[src/rtl/inst_loader.sv]
// inst_loader: writes a framed byte stream into instruction memory and holds
// the CPU in reset until a complete frame with a good checksum has loaded.
//
// Frame: LEN_LO, LEN_HI (word count N), N*4 data bytes (little-endian words),
// CSUM (XOR of every byte from LEN_LO through the last data byte).
//
// Ports:
//   clk, rst          clock, synchronous active-high reset
//   start             begin a new frame (honoured only in IDLE/DONE/ERR)
//   s_valid, s_data   byte stream input
//   s_ready           loader accepts a byte this cycle (decoded from state)
//   mem_we            one-cycle write strobe per assembled word
//   mem_addr          word address of the write (holds between writes)
//   mem_wdata         word written (holds between writes)
//   cpu_hold          1 = keep CPU in reset; low only in DONE
//   done, err         frame accepted / rejected (levels)
//   words_loaded      words written in the current/last frame
module inst_loader #(
    parameter int unsigned ADDR_W = 12
) (
    input  logic              clk,
    input  logic              rst,
    input  logic              start,
    input  logic              s_valid,
    input  logic [7:0]        s_data,
    output logic              s_ready,
    output logic              mem_we,
    output logic [ADDR_W-1:0] mem_addr,
    output logic [31:0]       mem_wdata,
    output logic              cpu_hold,
    output logic              done,
    output logic              err,
    output logic [ADDR_W:0]   words_loaded
);

    typedef enum logic [2:0] {
        S_IDLE,
        S_LEN_LO,
        S_LEN_HI,
        S_DATA,
        S_CSUM,
        S_DONE,
        S_ERR
    } state_t;

    state_t      state, state_n;
    logic [7:0]  len_lo;
    logic [15:0] len;
    logic [15:0] len_next;
    logic [1:0]  byte_cnt;
    logic [23:0] asm_q;
    logic [7:0]  csum;
    logic        xfer;
    logic        start_ok;
    logic        too_big;
    logic        last_word;

    assign xfer     = s_valid && s_ready;
    assign start_ok = start && (state == S_IDLE || state == S_DONE || state == S_ERR);
    assign len_next = {s_data, len_lo};
    // Widen to 32 bits so 2**ADDR_W is representable even when ADDR_W == 16.
    assign too_big   = 32'(len_next) > (32'd1 << ADDR_W);
    // words_loaded counts completed words, so it doubles as the word index.
    assign last_word = (32'(words_loaded) + 32'd1) == 32'(len);

    always_ff @(posedge clk) begin
        if (rst) begin
            state <= S_IDLE;
        end else begin
            state <= state_n;
        end
    end

    always_comb begin
        state_n  = state;
        s_ready  = 1'b0;
        done     = 1'b0;
        err      = 1'b0;
        cpu_hold = 1'b1;
        case (state)
            S_IDLE: begin
                if (start_ok) state_n = S_LEN_LO;
            end
            S_LEN_LO: begin
                s_ready = 1'b1;
                if (xfer) state_n = S_LEN_HI;
            end
            S_LEN_HI: begin
                s_ready = 1'b1;
                if (xfer) begin
                    if (too_big)               state_n = S_ERR;
                    else if (len_next == 16'd0) state_n = S_CSUM;
                    else                       state_n = S_DATA;
                end
            end
            S_DATA: begin
                s_ready = 1'b1;
                if (xfer && byte_cnt == 2'd3 && last_word) state_n = S_CSUM;
            end
            S_CSUM: begin
                s_ready = 1'b1;
                if (xfer) state_n = (s_data == csum) ? S_DONE : S_ERR;
            end
            S_DONE: begin
                done     = 1'b1;
                cpu_hold = 1'b0;
                if (start_ok) state_n = S_LEN_LO;
            end
            S_ERR: begin
                err = 1'b1;
                if (start_ok) state_n = S_LEN_LO;
            end
            default: state_n = S_IDLE;
        endcase
    end

    // Byte assembler and write register are separate, so the next word's
    // bytes keep flowing while the previous word is being written.
    always_ff @(posedge clk) begin
        if (rst) begin
            len_lo       <= '0;
            len          <= '0;
            byte_cnt     <= '0;
            asm_q        <= '0;
            csum         <= '0;
            mem_we       <= 1'b0;
            mem_addr     <= '0;
            mem_wdata    <= '0;
            words_loaded <= '0;
        end else begin
            mem_we <= 1'b0;
            if (start_ok) begin
                csum         <= '0;
                byte_cnt     <= '0;
                words_loaded <= '0;
            end
            if (xfer) begin
                case (state)
                    S_LEN_LO: begin
                        len_lo <= s_data;
                        csum   <= csum ^ s_data;
                    end
                    S_LEN_HI: begin
                        len  <= len_next;
                        csum <= csum ^ s_data;
                    end
                    S_DATA: begin
                        csum     <= csum ^ s_data;
                        byte_cnt <= byte_cnt + 2'd1;
                        case (byte_cnt)
                            2'd0: asm_q[7:0]   <= s_data;
                            2'd1: asm_q[15:8]  <= s_data;
                            2'd2: asm_q[23:16] <= s_data;
                            default: begin
                                mem_we       <= 1'b1;
                                mem_addr     <= words_loaded[ADDR_W-1:0];
                                mem_wdata    <= {s_data, asm_q};
                                words_loaded <= words_loaded + 1'b1;
                            end
                        endcase
                    end
                    default: ;
                endcase
            end
        end
    end

endmodule

[config.mk]
export PLATFORM = ihp-sg13g2
export DESIGN_NAME = inst_loader
export DESIGN_NICKNAME = d
export VERILOG_FILES = /design/src/rtl/inst_loader.sv
export SDC_FILE = /design/constraint.sdc
export NUM_CORES = 1
export LEC_CHECK = 0
export ABC_AREA = 1
export BUFFER_PORTS_ARGS = -buffer_cell sg13g2_buf_2
export CAP_MARGIN = 20
export CORE_MARGIN = 20
export CORE_UTILIZATION = 42
export DETAILED_ROUTE_END_ITERATION = 8
export GPL_ROUTABILITY_DRIVEN = 0
export GPL_TIMING_DRIVEN = 0
export PLACE_DENSITY = 0.7
export SYNTH_ARGS = -nofsm -noshare
export SYNTH_HDL_FRONTEND = slang
export SYNTH_SLANG_ARGS = --single-unit
[constraint.sdc]
create_clock -name clk -period 5.5 [get_ports clk]
set_clock_uncertainty 0.15 [all_clocks]
set_input_delay 0.825 -clock clk [delete_from_list [all_inputs] [get_ports clk]]
set_output_delay 0.825 -clock clk [all_outputs]
set_load 0.01 [all_outputs]
## Word level (Yosys, flattened, before mapping)

Index checks and enable logic that the tools add are counted.
W data, S select, Z words.

- Bits in registers: 119
- Input bits: 12
- Output and inout bits: 62
- Logic and storage cells: 81

- Add/subtract/negate cells: 3
- Order comparisons: 1
- Eq/ne operators: 16
- Multiplexer cells: 24
- Bitwise logic cells: 4
- Reduce and logical (&&, ||, !) cells: 21

Operator list:

| kind | count |
|---|---|
| $mux W13 | 4 |
| $mux W8 | 3 |
| $mux W3 | 7 |
| $eq A14 B16 Y1 | 1 |
| $gt A16 B13 Y1 const B | 1 |
| $logic_not A16 Y1 | 1 |
| $pmux W3 S5 | 1 |
| $add A13 B1 Y14 const B | 1 |
| $add A13 B1 Y13 const B | 1 |
| $reduce_and A3 Y1 | 4 |
| $reduce_or A3 Y1 | 4 |
| $eq A3 B3 Y1 const B | 3 |
| $eq A8 B8 Y1 | 1 |
| $mux W2 | 4 |
| $ne A2 B2 Y1 const B | 4 |
| $xor A8 B8 Y8 | 1 |
| $eq A3 B2 Y1 const B | 2 |
| $mux W1 | 5 |
| $reduce_and A5 Y1 | 1 |
| $eq A2 B2 Y1 const B | 2 |
| $logic_and A1 B1 Y1 | 4 |
| $reduce_and A2 Y1 | 2 |
| $reduce_or A4 Y1 | 1 |
| $eq A3 B1 Y1 const B | 1 |
| other kinds (7) | 10 |

## Longest topological paths before layout

Gate-level depths: netlist of the first run.

- Depth after elaboration: 8
- Gate-level depth with buffers: 17
- Depth with buffers taken out: 16

## Worst setup path before layout of the first run

Ideal clock, no wire load.

- Kind: input to register
- From: input s_valid
- To: register asm_q[15]
- Setup time: 0.124 ns
- Arrival time: 1.745 ns
- Required time: 5.226 ns
- Slack: 3.480 ns
- Stages: 6
- Buffers on the path: 2
- Path through: buf_1 -> nand2_1 -> nor3_1 -> buf_1 -> o21ai_1 -> a21oi_1

- Word-level cells in the longest chain between the ends: 2

RTL lines:

| what | line | text |
|---|---|---|
| start, declared | 24 | `input logic s_valid,` |
| $logic_and A1 B1 Y1 | 58 | `assign xfer = s_valid && s_ready;` |
| $reduce_and A3 Y1 (no source line) | -- |  |
| end signal, assigned | 152 | `2'd1: asm_q[15:8] <= s_data;` |
| end, declared | 51 | `logic [23:0] asm_q;` |

No other way between the ends.
A chain may end at the register's enable or synchronous reset.

## Worst setup path in the final report of the first run

- From: input s_valid
- To: register mem_wdata[26]

- Word-level cells in the longest chain between the ends: 2

RTL lines:

| what | line | text |
|---|---|---|
| $logic_and A1 B1 Y1 | 58 |  |
| $reduce_and A3 Y1 (no source line) | -- |  |
| end signal, assigned | 157 | `mem_wdata <= {s_data, asm_q};` |
| end, declared | 29 | `output logic [31:0] mem_wdata,` |

No other way between the ends.

==> impl_metrics.env, run 1 <==
export IMPL_status="finished, violations left"
export IMPL_violations="max-fanout violations"
export IMPL_drv_slew=0
export IMPL_nWellTaps=0
export IMPL_start_util_pct=43.4
export IMPL_io_pin_count=74
export IMPL_p_per_area_nw_per_um2=200
export IMPL_yosysUniqueCellTypes=24
export IMPL_syn_inst=645
export IMPL_vdd_drop_max_mv=3.98
export IMPL_nFillCells=1302
export IMPL_cts_tree="built"
export IMPL_routed_wl_mm=22.0
export IMPL_synth_top_area_cell="dfrbpq_1"
export IMPL_fmax_mhz=421
export IMPL_required_ps=5580
export IMPL_rsz0062_at_grt="false"
export IMPL_detail_route_vias_per_cell=5.38
export IMPL_final_setup_viol_count=0
export IMPL_r2r_start="state[1]"
export IMPL_final_hold_viol_count=0
export IMPL_grt_pass1_vias=5173
export IMPL_drtPass1Iterations=4
export IMPL_numCtsBuffers=49
export IMPL_p_switching_w=0.000506
export IMPL_fin_crit_sh_pct=43.2
export IMPL_cts_resized=0
export IMPL_relSlewSlack_pct=76.1
export IMPL_grt_max_degree=17
export IMPL_mappedNetlistArea_sq_um=10200
export IMPL_wl_metal3_mm=10.2
export IMPL_hold_path_class="flip-flop to flip-flop"
export IMPL_final_util_pct=57.4
export IMPL_cts_sinks=119
export IMPL_critPathSlowestCell="buf_1"
export IMPL_post_route_min_period_ps=2380
export IMPL_dp_cells=866
export IMPL_reg2reg_slack_ps=3180
export IMPL_slowest_delay_ps=210
export IMPL_port_buffers=70
export IMPL_mostFrequentLayoutCells="dfrbpq_1 (119), tiehi (119), a21oi_1 (117), o21ai_1 (101), inv_1 (98)"
export IMPL_synth_warnings=1
export IMPL_power_frac_clock_pct=44.7
export IMPL_drv_fanout=1
export IMPL_p_comb_share_pct=8.2
export IMPL_whs_ps=139
export IMPL_num_antenna_cells=0
export IMPL_clockBufferDepth=3
export IMPL_ys_seq_area_share_pct=56.9
export IMPL_avgSynthCellArea_sq_um=15.9
export IMPL_cts_setup_buffers=0
export IMPL_ys_seq_elements=119
export IMPL_grt_overflow=0
export IMPL_final_nets=929
export IMPL_swShare_pct=18.7
export IMPL_hp_start="asm_q[0]"
export IMPL_p_seq_share_pct=47.1
export IMPL_drc_errors=0
export IMPL_routed_wl_metal4_um=676
export IMPL_cp_end_kind="flip-flop"
export IMPL_arrival_ps=2460
export IMPL_crit_type="input port to flip-flop"
export IMPL_clkLatencyLatePin_ps=360
export IMPL_num_rows=40
export IMPL_setup_tns_ps=0
export IMPL_die_area_sq_um=38500
export IMPL_grt_usage_pct=7.82
export IMPL_wl_metal2_mm=11.1
export IMPL_hold_depth=2
export IMPL_synth_flop_cell="dfrbpq_1"
export IMPL_path_max_fanout=8
export IMPL_ys_top_cells_by_area="dfrbpq_1 (57%), a21oi_1 (10%), o21ai_1 (8.9%), nand2_1 (5.1%), inv_1 (4.7%)"
export IMPL_cts_clk_slew_worst_paths_ps=20
export IMPL_cp_cell_sequence="buf_1, nand2_1, nor2_1, buf_1, buf_1, buf_1, buf_1, buf_1, buf_1, a21oi_1"
export IMPL_finalPower_w=0.00270
export IMPL_timing_critical_path_mode_cell="buf_1"
export IMPL_hold_buffers=0
export IMPL_synth_top_area_share_pct=56.9
export IMPL_antenna_found_initial=0
export IMPL_hpwl_mm=16.7
export IMPL_power_internal_w=0.00219
export IMPL_die_h_um=196
export IMPL_drive_gt1_share_pct=14.2
export IMPL_core_sq_um=23600
export IMPL_clock_root_buffer="buf_8"
export IMPL_drt_iter0_drc=256
export IMPL_fin_cells=924
export IMPL_holdPathEnd="mem_wdata[0]"
export IMPL_tightest_slew_ps=599
export IMPL_syn2layout_area_growth_pct=32.0
export IMPL_power_leakage_nw=703
export IMPL_reg2reg_depth=11
export IMPL_die_w_um=196
export IMPL_htreeDepth=5
export IMPL_wire_per_inst_um=23.8
export IMPL_crit_path_start_kind="input port"
export IMPL_grt_pass1_wl_mm=34.2
export IMPL_vias=4968
export IMPL_drv_cap=0
export IMPL_drtAntennaViolNets=0
export IMPL_timing_rr_end="mem_wdata[26]"
[through the flow]
stage	cell area [sq um]	setup WS, ps
2_1_floorplan	11100	3480
3_5_place_dp	12000	2770
3_3_place_gp	11700	3000
5_1_grt	13500	2930
4_1_cts	13500	3130
6_report	13500	3120
[worst max-delay path by stage]
stage | from | to | slack (ps) | cells after the start
after floorplan | s_valid | asm_q[15] | 3480 | 6
after global placement | s_valid | mem_wdata[24] | 3000 | 7
after detailed placement | s_valid | mem_wdata[26] | 2770 | 10
after CTS | s_valid | mem_wdata[26] | 3130 | 10
after global routing | state[0] | mem_wdata[26] | 2930 | 11
final | s_valid | mem_wdata[26] | 3120 | 10
[synth_stat cells (2+ instances only)]
master	instances
nand3b_1	2
o21ai_1	101
dfrbpq_1	119
nand4_1	7
nand3_1	26
xor2_1	8
nor2b_2	2
nor3_1	8
nor2_1	27
nor3_2	2
buf_1	36
inv_1	89
nand2_1	72
a22oi_1	3
nand2b_1	2
nor4_1	3
a21oi_1	117
xnor2_1	11
nand2_2	5
[flip-flops by register name, summed over array words and instances (netlist names)]
signal,flops
asm_q,24
byte_cnt,2
words_loaded,13
state,3
mem_we,1
mem_addr,12
len,16
len_lo,8
mem_wdata,32
csum,8
[metal layers]
| metal | global-route usage [%] | part of all wire, % |
|---|---|---|
| Metal3 | 13.3 | 47 |
| Metal4 | 0.103 | 3.1 |
| Metal2 | 18.4 | 50 |
| Metal5 | 0 | 0 |
[power by group through the flow]
stage	combinational (W)	sequential [W]	clock, W
after detailed placement	0.000219	0.00128	0
after global routing	0.000251	0.00127	0.00126
after floorplan	0.000156	0.00128	0
after CTS	0.000221	0.00127	0.00122
after global placement	0.000208	0.00128	0
final	0.000222	0.00127	0.00121
[cells by family (layout without fill, tap and decap cells)]
logic type | Yosys count | after routing | share of synthesized area (%)
XOR/XNOR | 19 | 19 | 2.69
AND/OR/NAND/NOR | 157 | 157 | 12.7
buffers and inverters | 128 | 289 | 8.04
flip-flops | 119 | 119 | 56.9
other | 1 | 119 | 0.0708
AO/OA/AOI/OAI | 221 | 221 | 19.6
[worst max-delay path: cells and delay by family]
family | cells | cell delay [ps]
AO/OA/AOI/OAI | 1 | 120
buffers and inverters | 7 | 1190
AND/OR/NAND/NOR | 2 | 320
[final cells by class]
type	count	area [sq um]	area share, %
multi-input combinational	397	3590	26.5
clock buffer	49	1500	11.1
clock inverter	9	49.0	0.362
sequential	119	5830	43.1
timing repair buffer	103	875	6.46
inverter	89	484	3.58
tie	119	864	6.38
buffer	39	339	2.51
No activity file was read; power rests on OpenSTA's default activity.
==> inputs of run 2 (changes only) <==
--- a/config.mk
+++ b/config.mk
@@ -5,7 +5,7 @@
 export SDC_FILE = /design/constraint.sdc
 export NUM_CORES = 1
 export LEC_CHECK = 0
-export ABC_AREA = 1
+export ABC_AREA = 0
 export BUFFER_PORTS_ARGS = -buffer_cell sg13g2_buf_2
 export CAP_MARGIN = 20
 export CORE_MARGIN = 20
@@ -13,7 +13,7 @@
 export DETAILED_ROUTE_END_ITERATION = 8
 export GPL_ROUTABILITY_DRIVEN = 0
 export GPL_TIMING_DRIVEN = 0
-export PLACE_DENSITY = 0.7
+export PLACE_DENSITY = 0.72
 export SYNTH_ARGS = -nofsm -noshare
 export SYNTH_HDL_FRONTEND = slang
 export SYNTH_SLANG_ARGS = --single-unit
==> constraint.sdc (replaced) <==
create_clock -name clk -period 2.1 [get_ports clk]
set_clock_uncertainty 0.15 [all_clocks]
set_input_delay 0.315 -clock clk [delete_from_list [all_inputs] [get_ports clk]]
set_output_delay 0.315 -clock clk [all_outputs]
set_load 0.01 [all_outputs]
==> run 2 against run 1 <==
Effect of this change: the flow still finishes with violations (max-fanout violations); final cell count is 8.1% higher; count of clock-buffer cells in the layout stayed put; global-route usage is 0.42 points higher; combinational power is 95% higher; synthesized area is 8.3% higher; wire length is 13% higher; flip-flop and latch count stayed put; synthesized cell count is 9.6% higher; first-iteration DRC count is 36% higher; sequential power grew to 2.5 times the previous value; power grew to 2.5 times the previous value; critical path type is now flip-flop to flip-flop; largest cell class unchanged.
==> impl_metrics.env, run 2 <==
export IMPL_largest_register="mem_wdata"
export IMPL_avgSynthCellArea_sq_um=15.7
export IMPL_tightest_slew_ps=381
export IMPL_routed_wl_mm=24.8
export IMPL_synth_top_area_share_pct=52.5
export IMPL_drtAntennaViolNets=0
export IMPL_clock_root_buffer="buf_8"
export IMPL_synth_warnings=1
export IMPL_synth_most_common_cell="nand2_1"
export IMPL_r2r_start="words_loaded[3]"
export IMPL_antenna_found_initial=0
export IMPL_power_frac_clock_pct=46.6
export IMPL_ys_top_cells_by_area="dfrbpq_1 (53%), nand2_1 (13%), a21oi_1 (11%), buf_1 (3.5%), o21ai_1 (2.3%)"
export IMPL_status="finished, violations left"
export IMPL_clkLatencyLatePin_ps=380
export IMPL_p_comb_share_pct=6.4
export IMPL_violations="max-fanout violations"
export IMPL_crit_path_start_kind="flip-flop"
export IMPL_start_util_pct=43.1
export IMPL_layout_setup_ws_ps=127
export IMPL_grt_usage_pct=8.23
export IMPL_grt_max_degree=17
export IMPL_num_antenna_cells=0
export IMPL_synth_top_area_cell="dfrbpq_1"
export IMPL_drc_errors=0
export IMPL_numCtsBuffers=49
export IMPL_hold_path_class="input port to flip-flop"
export IMPL_drv_cap=0
export IMPL_drv_slew=0
export IMPL_wire_per_inst_um=24.8
export IMPL_final_util_pct=56.2
export IMPL_whs_ps=31.2
export IMPL_fin_crit_sh_pct=94.0
export IMPL_reg2reg_depth=9
export IMPL_num_rows=42
export IMPL_drt_iter0_drc=347
export IMPL_synthTopCellsByCount="nand2_1 (195), a21oi_1 (129), dfrbpq_1 (119)"
export IMPL_final_nets=1004
export IMPL_power_internal_w=0.00557
export IMPL_layout_commonest_cell="nand2_1"
export IMPL_reg_top3="mem_wdata x32, asm_q x24, len x16"
export IMPL_port_buffers=63
export IMPL_p_per_area_nw_per_um2=468
export IMPL_cp_startpoint="words_loaded[3]"
export IMPL_cts_tree="built"
export IMPL_vdd_drop_max_mv=12.3
export IMPL_die_h_um=203
export IMPL_mappedNetlistArea_sq_um=11100
export IMPL_hold_depth=3
export IMPL_final_hold_viol_count=0
export IMPL_ys_seq_elements=119
export IMPL_largest_reg_flops=32
export IMPL_grt_pass1_vias=5647
export IMPL_core_sq_um=25800
export IMPL_syn2layout_area_growth_pct=30.5
export IMPL_ys_seq_area_share_pct=52.5
export IMPL_drv_fanout=1
export IMPL_vias=5536
export IMPL_drtPass1Iterations=4
export IMPL_die_area_sq_um=41000
export IMPL_grt_pass1_wl_mm=38.7
export IMPL_design_area_sq_um=14500
export IMPL_io_pin_count=74
export IMPL_die_w_um=203
export IMPL_post_route_min_period_ps=1970
export IMPL_swShare_pct=17.8
export IMPL_syn_inst=707
export IMPL_timing_rr_end="state[1]"
export IMPL_relSlewSlack_pct=84.8
export IMPL_path_max_fanout=8
export IMPL_place_area_sq_um=12900
export IMPL_p_seq_share_pct=47.0
export IMPL_power_leakage_nw=786
export IMPL_required_ps=2180
export IMPL_detail_route_vias_per_cell=5.54
export IMPL_grt_overflow=0
export IMPL_nWellTaps=0
export IMPL_dp_slack_ps=-105
export IMPL_hpwl_mm=19.1
export IMPL_yosysUniqueCellTypes=33
export IMPL_htreeDepth=5
export IMPL_final_setup_viol_count=0
export IMPL_synth_flop_cell="dfrbpq_1"
export IMPL_arrival_ps=2060
export IMPL_mostFrequentLayoutCells="nand2_1 (195), a21oi_1 (129), dfrbpq_1 (119), tiehi (119), buf_1 (100)"
export IMPL_crit_type="flip-flop to flip-flop"
export IMPL_fmax_mhz=507
export IMPL_cts_clk_slew_worst_paths_ps=20
export IMPL_cts_sinks=119
export IMPL_clockBufferDepth=3
export IMPL_cp_end_kind="flip-flop"
export IMPL_drive_gt1_share_pct=13.4
export IMPL_setup_tns_ps=0
export IMPL_cp_endpoint="state[1]"
export IMPL_p_switching_w=0.00121
export IMPL_reg2reg_slack_ps=130
[run 2: worst min-delay path by stage]
stage,slack [ps],end,startpoint
6_report,30,csum[2],s_data[2]
5_1_grt,10,asm_q[13],s_data[5]
4_1_cts,5,csum[2],s_data[2]
3_5_place_dp,140,mem_wdata[22],asm_q[22]
3_3_place_gp,130,mem_wdata[22],asm_q[22]
2_1_floorplan,120,mem_wdata[0],asm_q[0]
[run 2: kinds of logic after synthesis]
kind of cell	count (synthesis)	share of synthesized area (%)
AND/OR/NAND/NOR	317	23.8
AO/OA/AOI/OAI	166	13.8
flip-flops	119	52.5
buffers and inverters	74	5.64
XOR/XNOR	23	3.01
multiplexers	7	1.14
other	1	0.0654
[run 2: power by group through the flow]
stage               combinational (W)  clock (W)  sequential, W
floorplan                    0.000296          0        0.00320
global placement             0.000393          0        0.00320
detailed placement           0.000424          0        0.00321
CTS                          0.000428    0.00318        0.00318
global route                 0.000482    0.00331        0.00319
finish                       0.000434    0.00316        0.00318
[run 2: worst max-delay path, cell delays in order, from the launching register on]
cell	delay (ps)
dfrbpq_1	190
buf_8	80
buf_1	150
nand4_1	160
buf_2	120
nor4_2	250
mux2_1	220
mux2_1	150
nor4_2	260
o21ai_1	110
[run 2: layout make-up]
type	count	area (sq um)
multi-input cells	513	4630
fillers	1428	11300
clock buffers	49	1500
repair buffers	116	974
flip-flops and latches	119	5830
tie cells	119	864
clock inverters	9	49.0
plain buffers	64	572
inverters	10	54.4
[run 2: through the flow]
| stage | power [W] | cells |
|---|---|---|
| floorplan | 0.00349 | 825 |
| CTS | 0.00679 | 995 |
| finish | 0.00678 | 999 |
| detailed placement | 0.00363 | 936 |
| global placement | 0.00360 | 888 |
| global route | 0.00697 | 999 |
[run 2: routing by layer]
metal	wire (um)	track usage [%]
Metal5	2	0
Metal3	10900	12.8
Metal2	12800	21.0
Metal4	1180	0
[run 2: timing repair]
action                     4_1_cts  5_1_grt
hold endpoints to repair         1        0
setup endpoints to repair        5       11
setup buffers                    0        4
pin swaps                        0        2
hold buffers                     1        0
gates resized for setup          1        2
==> inputs of run 3 (changes only) <==
--- a/config.mk
+++ b/config.mk
@@ -5,7 +5,7 @@
 export SDC_FILE = /design/constraint.sdc
 export NUM_CORES = 1
 export LEC_CHECK = 0
-export ABC_AREA = 0
+export ABC_AREA = 1
 export BUFFER_PORTS_ARGS = -buffer_cell sg13g2_buf_2
 export CAP_MARGIN = 20
 export CORE_MARGIN = 20
@@ -13,7 +13,7 @@
 export DETAILED_ROUTE_END_ITERATION = 8
 export GPL_ROUTABILITY_DRIVEN = 0
 export GPL_TIMING_DRIVEN = 0
-export PLACE_DENSITY = 0.72
+export PLACE_DENSITY = 0.73
 export SYNTH_ARGS = -nofsm -noshare
 export SYNTH_HDL_FRONTEND = slang
 export SYNTH_SLANG_ARGS = --single-unit
==> run 3 against run 2 <==
Effect of this change: sequential power rose by 5%; worst hold slack better by 44 ps; power grew 5.0%; flip-flop and latch count did not move; worst setup slack worse by 71 ps; the run still ends with max-fanout violations unresolved.
==> impl_metrics.env, run 3 (synthesis results as in run 1) <==
export IMPL_hpwl_mm=16.8
export IMPL_fin_crit_sh_pct=97.4
export IMPL_port_buffers=70
export IMPL_drive_gt1_share_pct=17.3
export IMPL_dp_slack_ps=-175
export IMPL_num_rows=40
export IMPL_cts_sinks=119
export IMPL_clockBufferDepth=3
export IMPL_grt_pass1_vias=5147
export IMPL_drv_cap=0
export IMPL_hold_buffers=0
export IMPL_io_pin_count=74
export IMPL_detail_route_vias_per_cell=5.41
export IMPL_p_per_area_nw_per_um2=518
export IMPL_crit_type="flip-flop to flip-flop"
export IMPL_final_setup_viol_count=0
export IMPL_clock_root_buffer="buf_8"
export IMPL_status="finished, violations left"
export IMPL_reg_top3="mem_wdata x32, asm_q x24, len x16"
export IMPL_num_antenna_cells=0
export IMPL_setup_tns_ps=0
export IMPL_vias=5068
export IMPL_fmax_mhz=489
export IMPL_die_w_um=196
export IMPL_layout_setup_ws_ps=55.6
export IMPL_final_hold_viol_count=0
export IMPL_largest_reg_flops=32
export IMPL_required_ps=2190
export IMPL_tightest_slew_ps=590
export IMPL_die_h_um=196
export IMPL_cts_clk_slew_worst_paths_ps=20
export IMPL_syn2layout_area_growth_pct=34.0
export IMPL_wire_per_inst_um=24.2
export IMPL_grt_pass1_wl_mm=34.7
export IMPL_core_sq_um=23600
export IMPL_cp_end_kind="flip-flop"
export IMPL_drtPass1Iterations=4
export IMPL_routed_wl_mm=22.7
export IMPL_antenna_found_initial=0
export IMPL_post_route_min_period_ps=2040
export IMPL_drv_fanout=1
export IMPL_arrival_ps=2130
export IMPL_violations="max-fanout violations"
export IMPL_numCtsBuffers=49
export IMPL_crit_path_start_kind="flip-flop"
export IMPL_start_util_pct=43.4
export IMPL_rsz0062_at_grt="true"
export IMPL_drt_iter0_drc=278
export IMPL_hold_path_class="input port to flip-flop"
export IMPL_final_nets=942
export IMPL_finalPower_w=0.00711
export IMPL_power_leakage_nw=704
export IMPL_relSlewSlack_pct=76.5
export IMPL_grt_max_degree=17
export IMPL_mostFrequentLayoutCells="tiehi (119), a21oi_1 (117), dfrbpq_1 (116), o21ai_1 (101), inv_1 (97)"
export IMPL_drv_slew=0
export IMPL_whs_ps=75.1
export IMPL_layout_commonest_cell="tiehi"
export IMPL_drtAntennaViolNets=0
export IMPL_htreeDepth=5
export IMPL_drc_errors=0
export IMPL_cts_tree="built"
export IMPL_final_util_pct=58.2
export IMPL_clkLatencyLatePin_ps=370
export IMPL_path_max_fanout=7
export IMPL_grt_usage_pct=7.92
export IMPL_grt_overflow=0
export IMPL_largest_register="mem_wdata"
export IMPL_vdd_drop_max_mv=5.10
export IMPL_nWellTaps=0
export IMPL_die_area_sq_um=38500
[run 3: cell count changes in the layout (fill, tap and decap cells not counted), moves of 12 or more]
cell,previous run,this run
nand2_1,195,58
nand3_1,10,26
buf_1,100,74
nand2_2,0,19
a21oi_1,129,117
o21ai_1,28,101
inv_1,19,97
[run 3: worst paths after layout]
check / depth (start not counted) / slack (ps) / end / start
setup / recovery: 17 / 60 / state[0] / words_loaded[0]
hold / removal: 3 / 80 / len_lo[5] / s_data[5]
setup reg to reg: 17 / 60 / state[0] / words_loaded[0]
hold reg to reg: 2 / 130 / mem_wdata[8] / asm_q[8]
[run 3: cell type report]
type / count / area (sq um)
repair buffers: 116 / 994
flip-flops and latches: 119 / 5840
plain buffers: 39 / 339
tie cells: 119 / 864
multi-input cells: 397 / 3660
fillers: 1252 / 9850
inverters: 89 / 486
clock inverters: 9 / 49.0
clock buffers: 49 / 1500
[run 3: routing by layer]
layer | global-route usage (%) | wire length (um) | up-vias
Metal1 | - | - | 2691
Metal2 | 19.2 | 11500 | 2261
Metal3 | 13.1 | 10400 | 116
Metal4 | 0.0344 | 727 | 0
Metal5 | 0 | 0 | -
[run 3: worst max-delay path: stages, from the launching register on]
cell	delay, ps
dfrbpq_2	200
buf_16	80
nand2_2	70
nor3_2	130
nand4_1	230
nor3_2	180
nand3_1	120
buf_4	100
nor2_2	80
nand2_2	70
nand2_2	40
nand2_2	50
nand2_2	30
nand3_1	120
nand2_2	70
nand2_2	80
nand2_2	40
nor2b_2	90
[run 3: repair_timing]
item	4_1_cts	5_1_grt
cloned	0	0
pin swaps	1	12
endpoints found under the setup margin	10	11
resized for setup	3	25
setup buffers	2	11
[run 3: power breakdown]
part           switching [W]  total [W]  internal (W)
clock               0.000914    0.00318       0.00227
sequential         0.0000531    0.00333       0.00328
combinational       0.000392   0.000601      0.000208
[run 3: per-stage QoR]
step / cell area, sq um / instances
floorplan: 11100 / 763
global route: 13700 / 937
finish: 13700 / 937
global placement: 11700 / 833
CTS: 13600 / 926
detailed placement: 12000 / 866
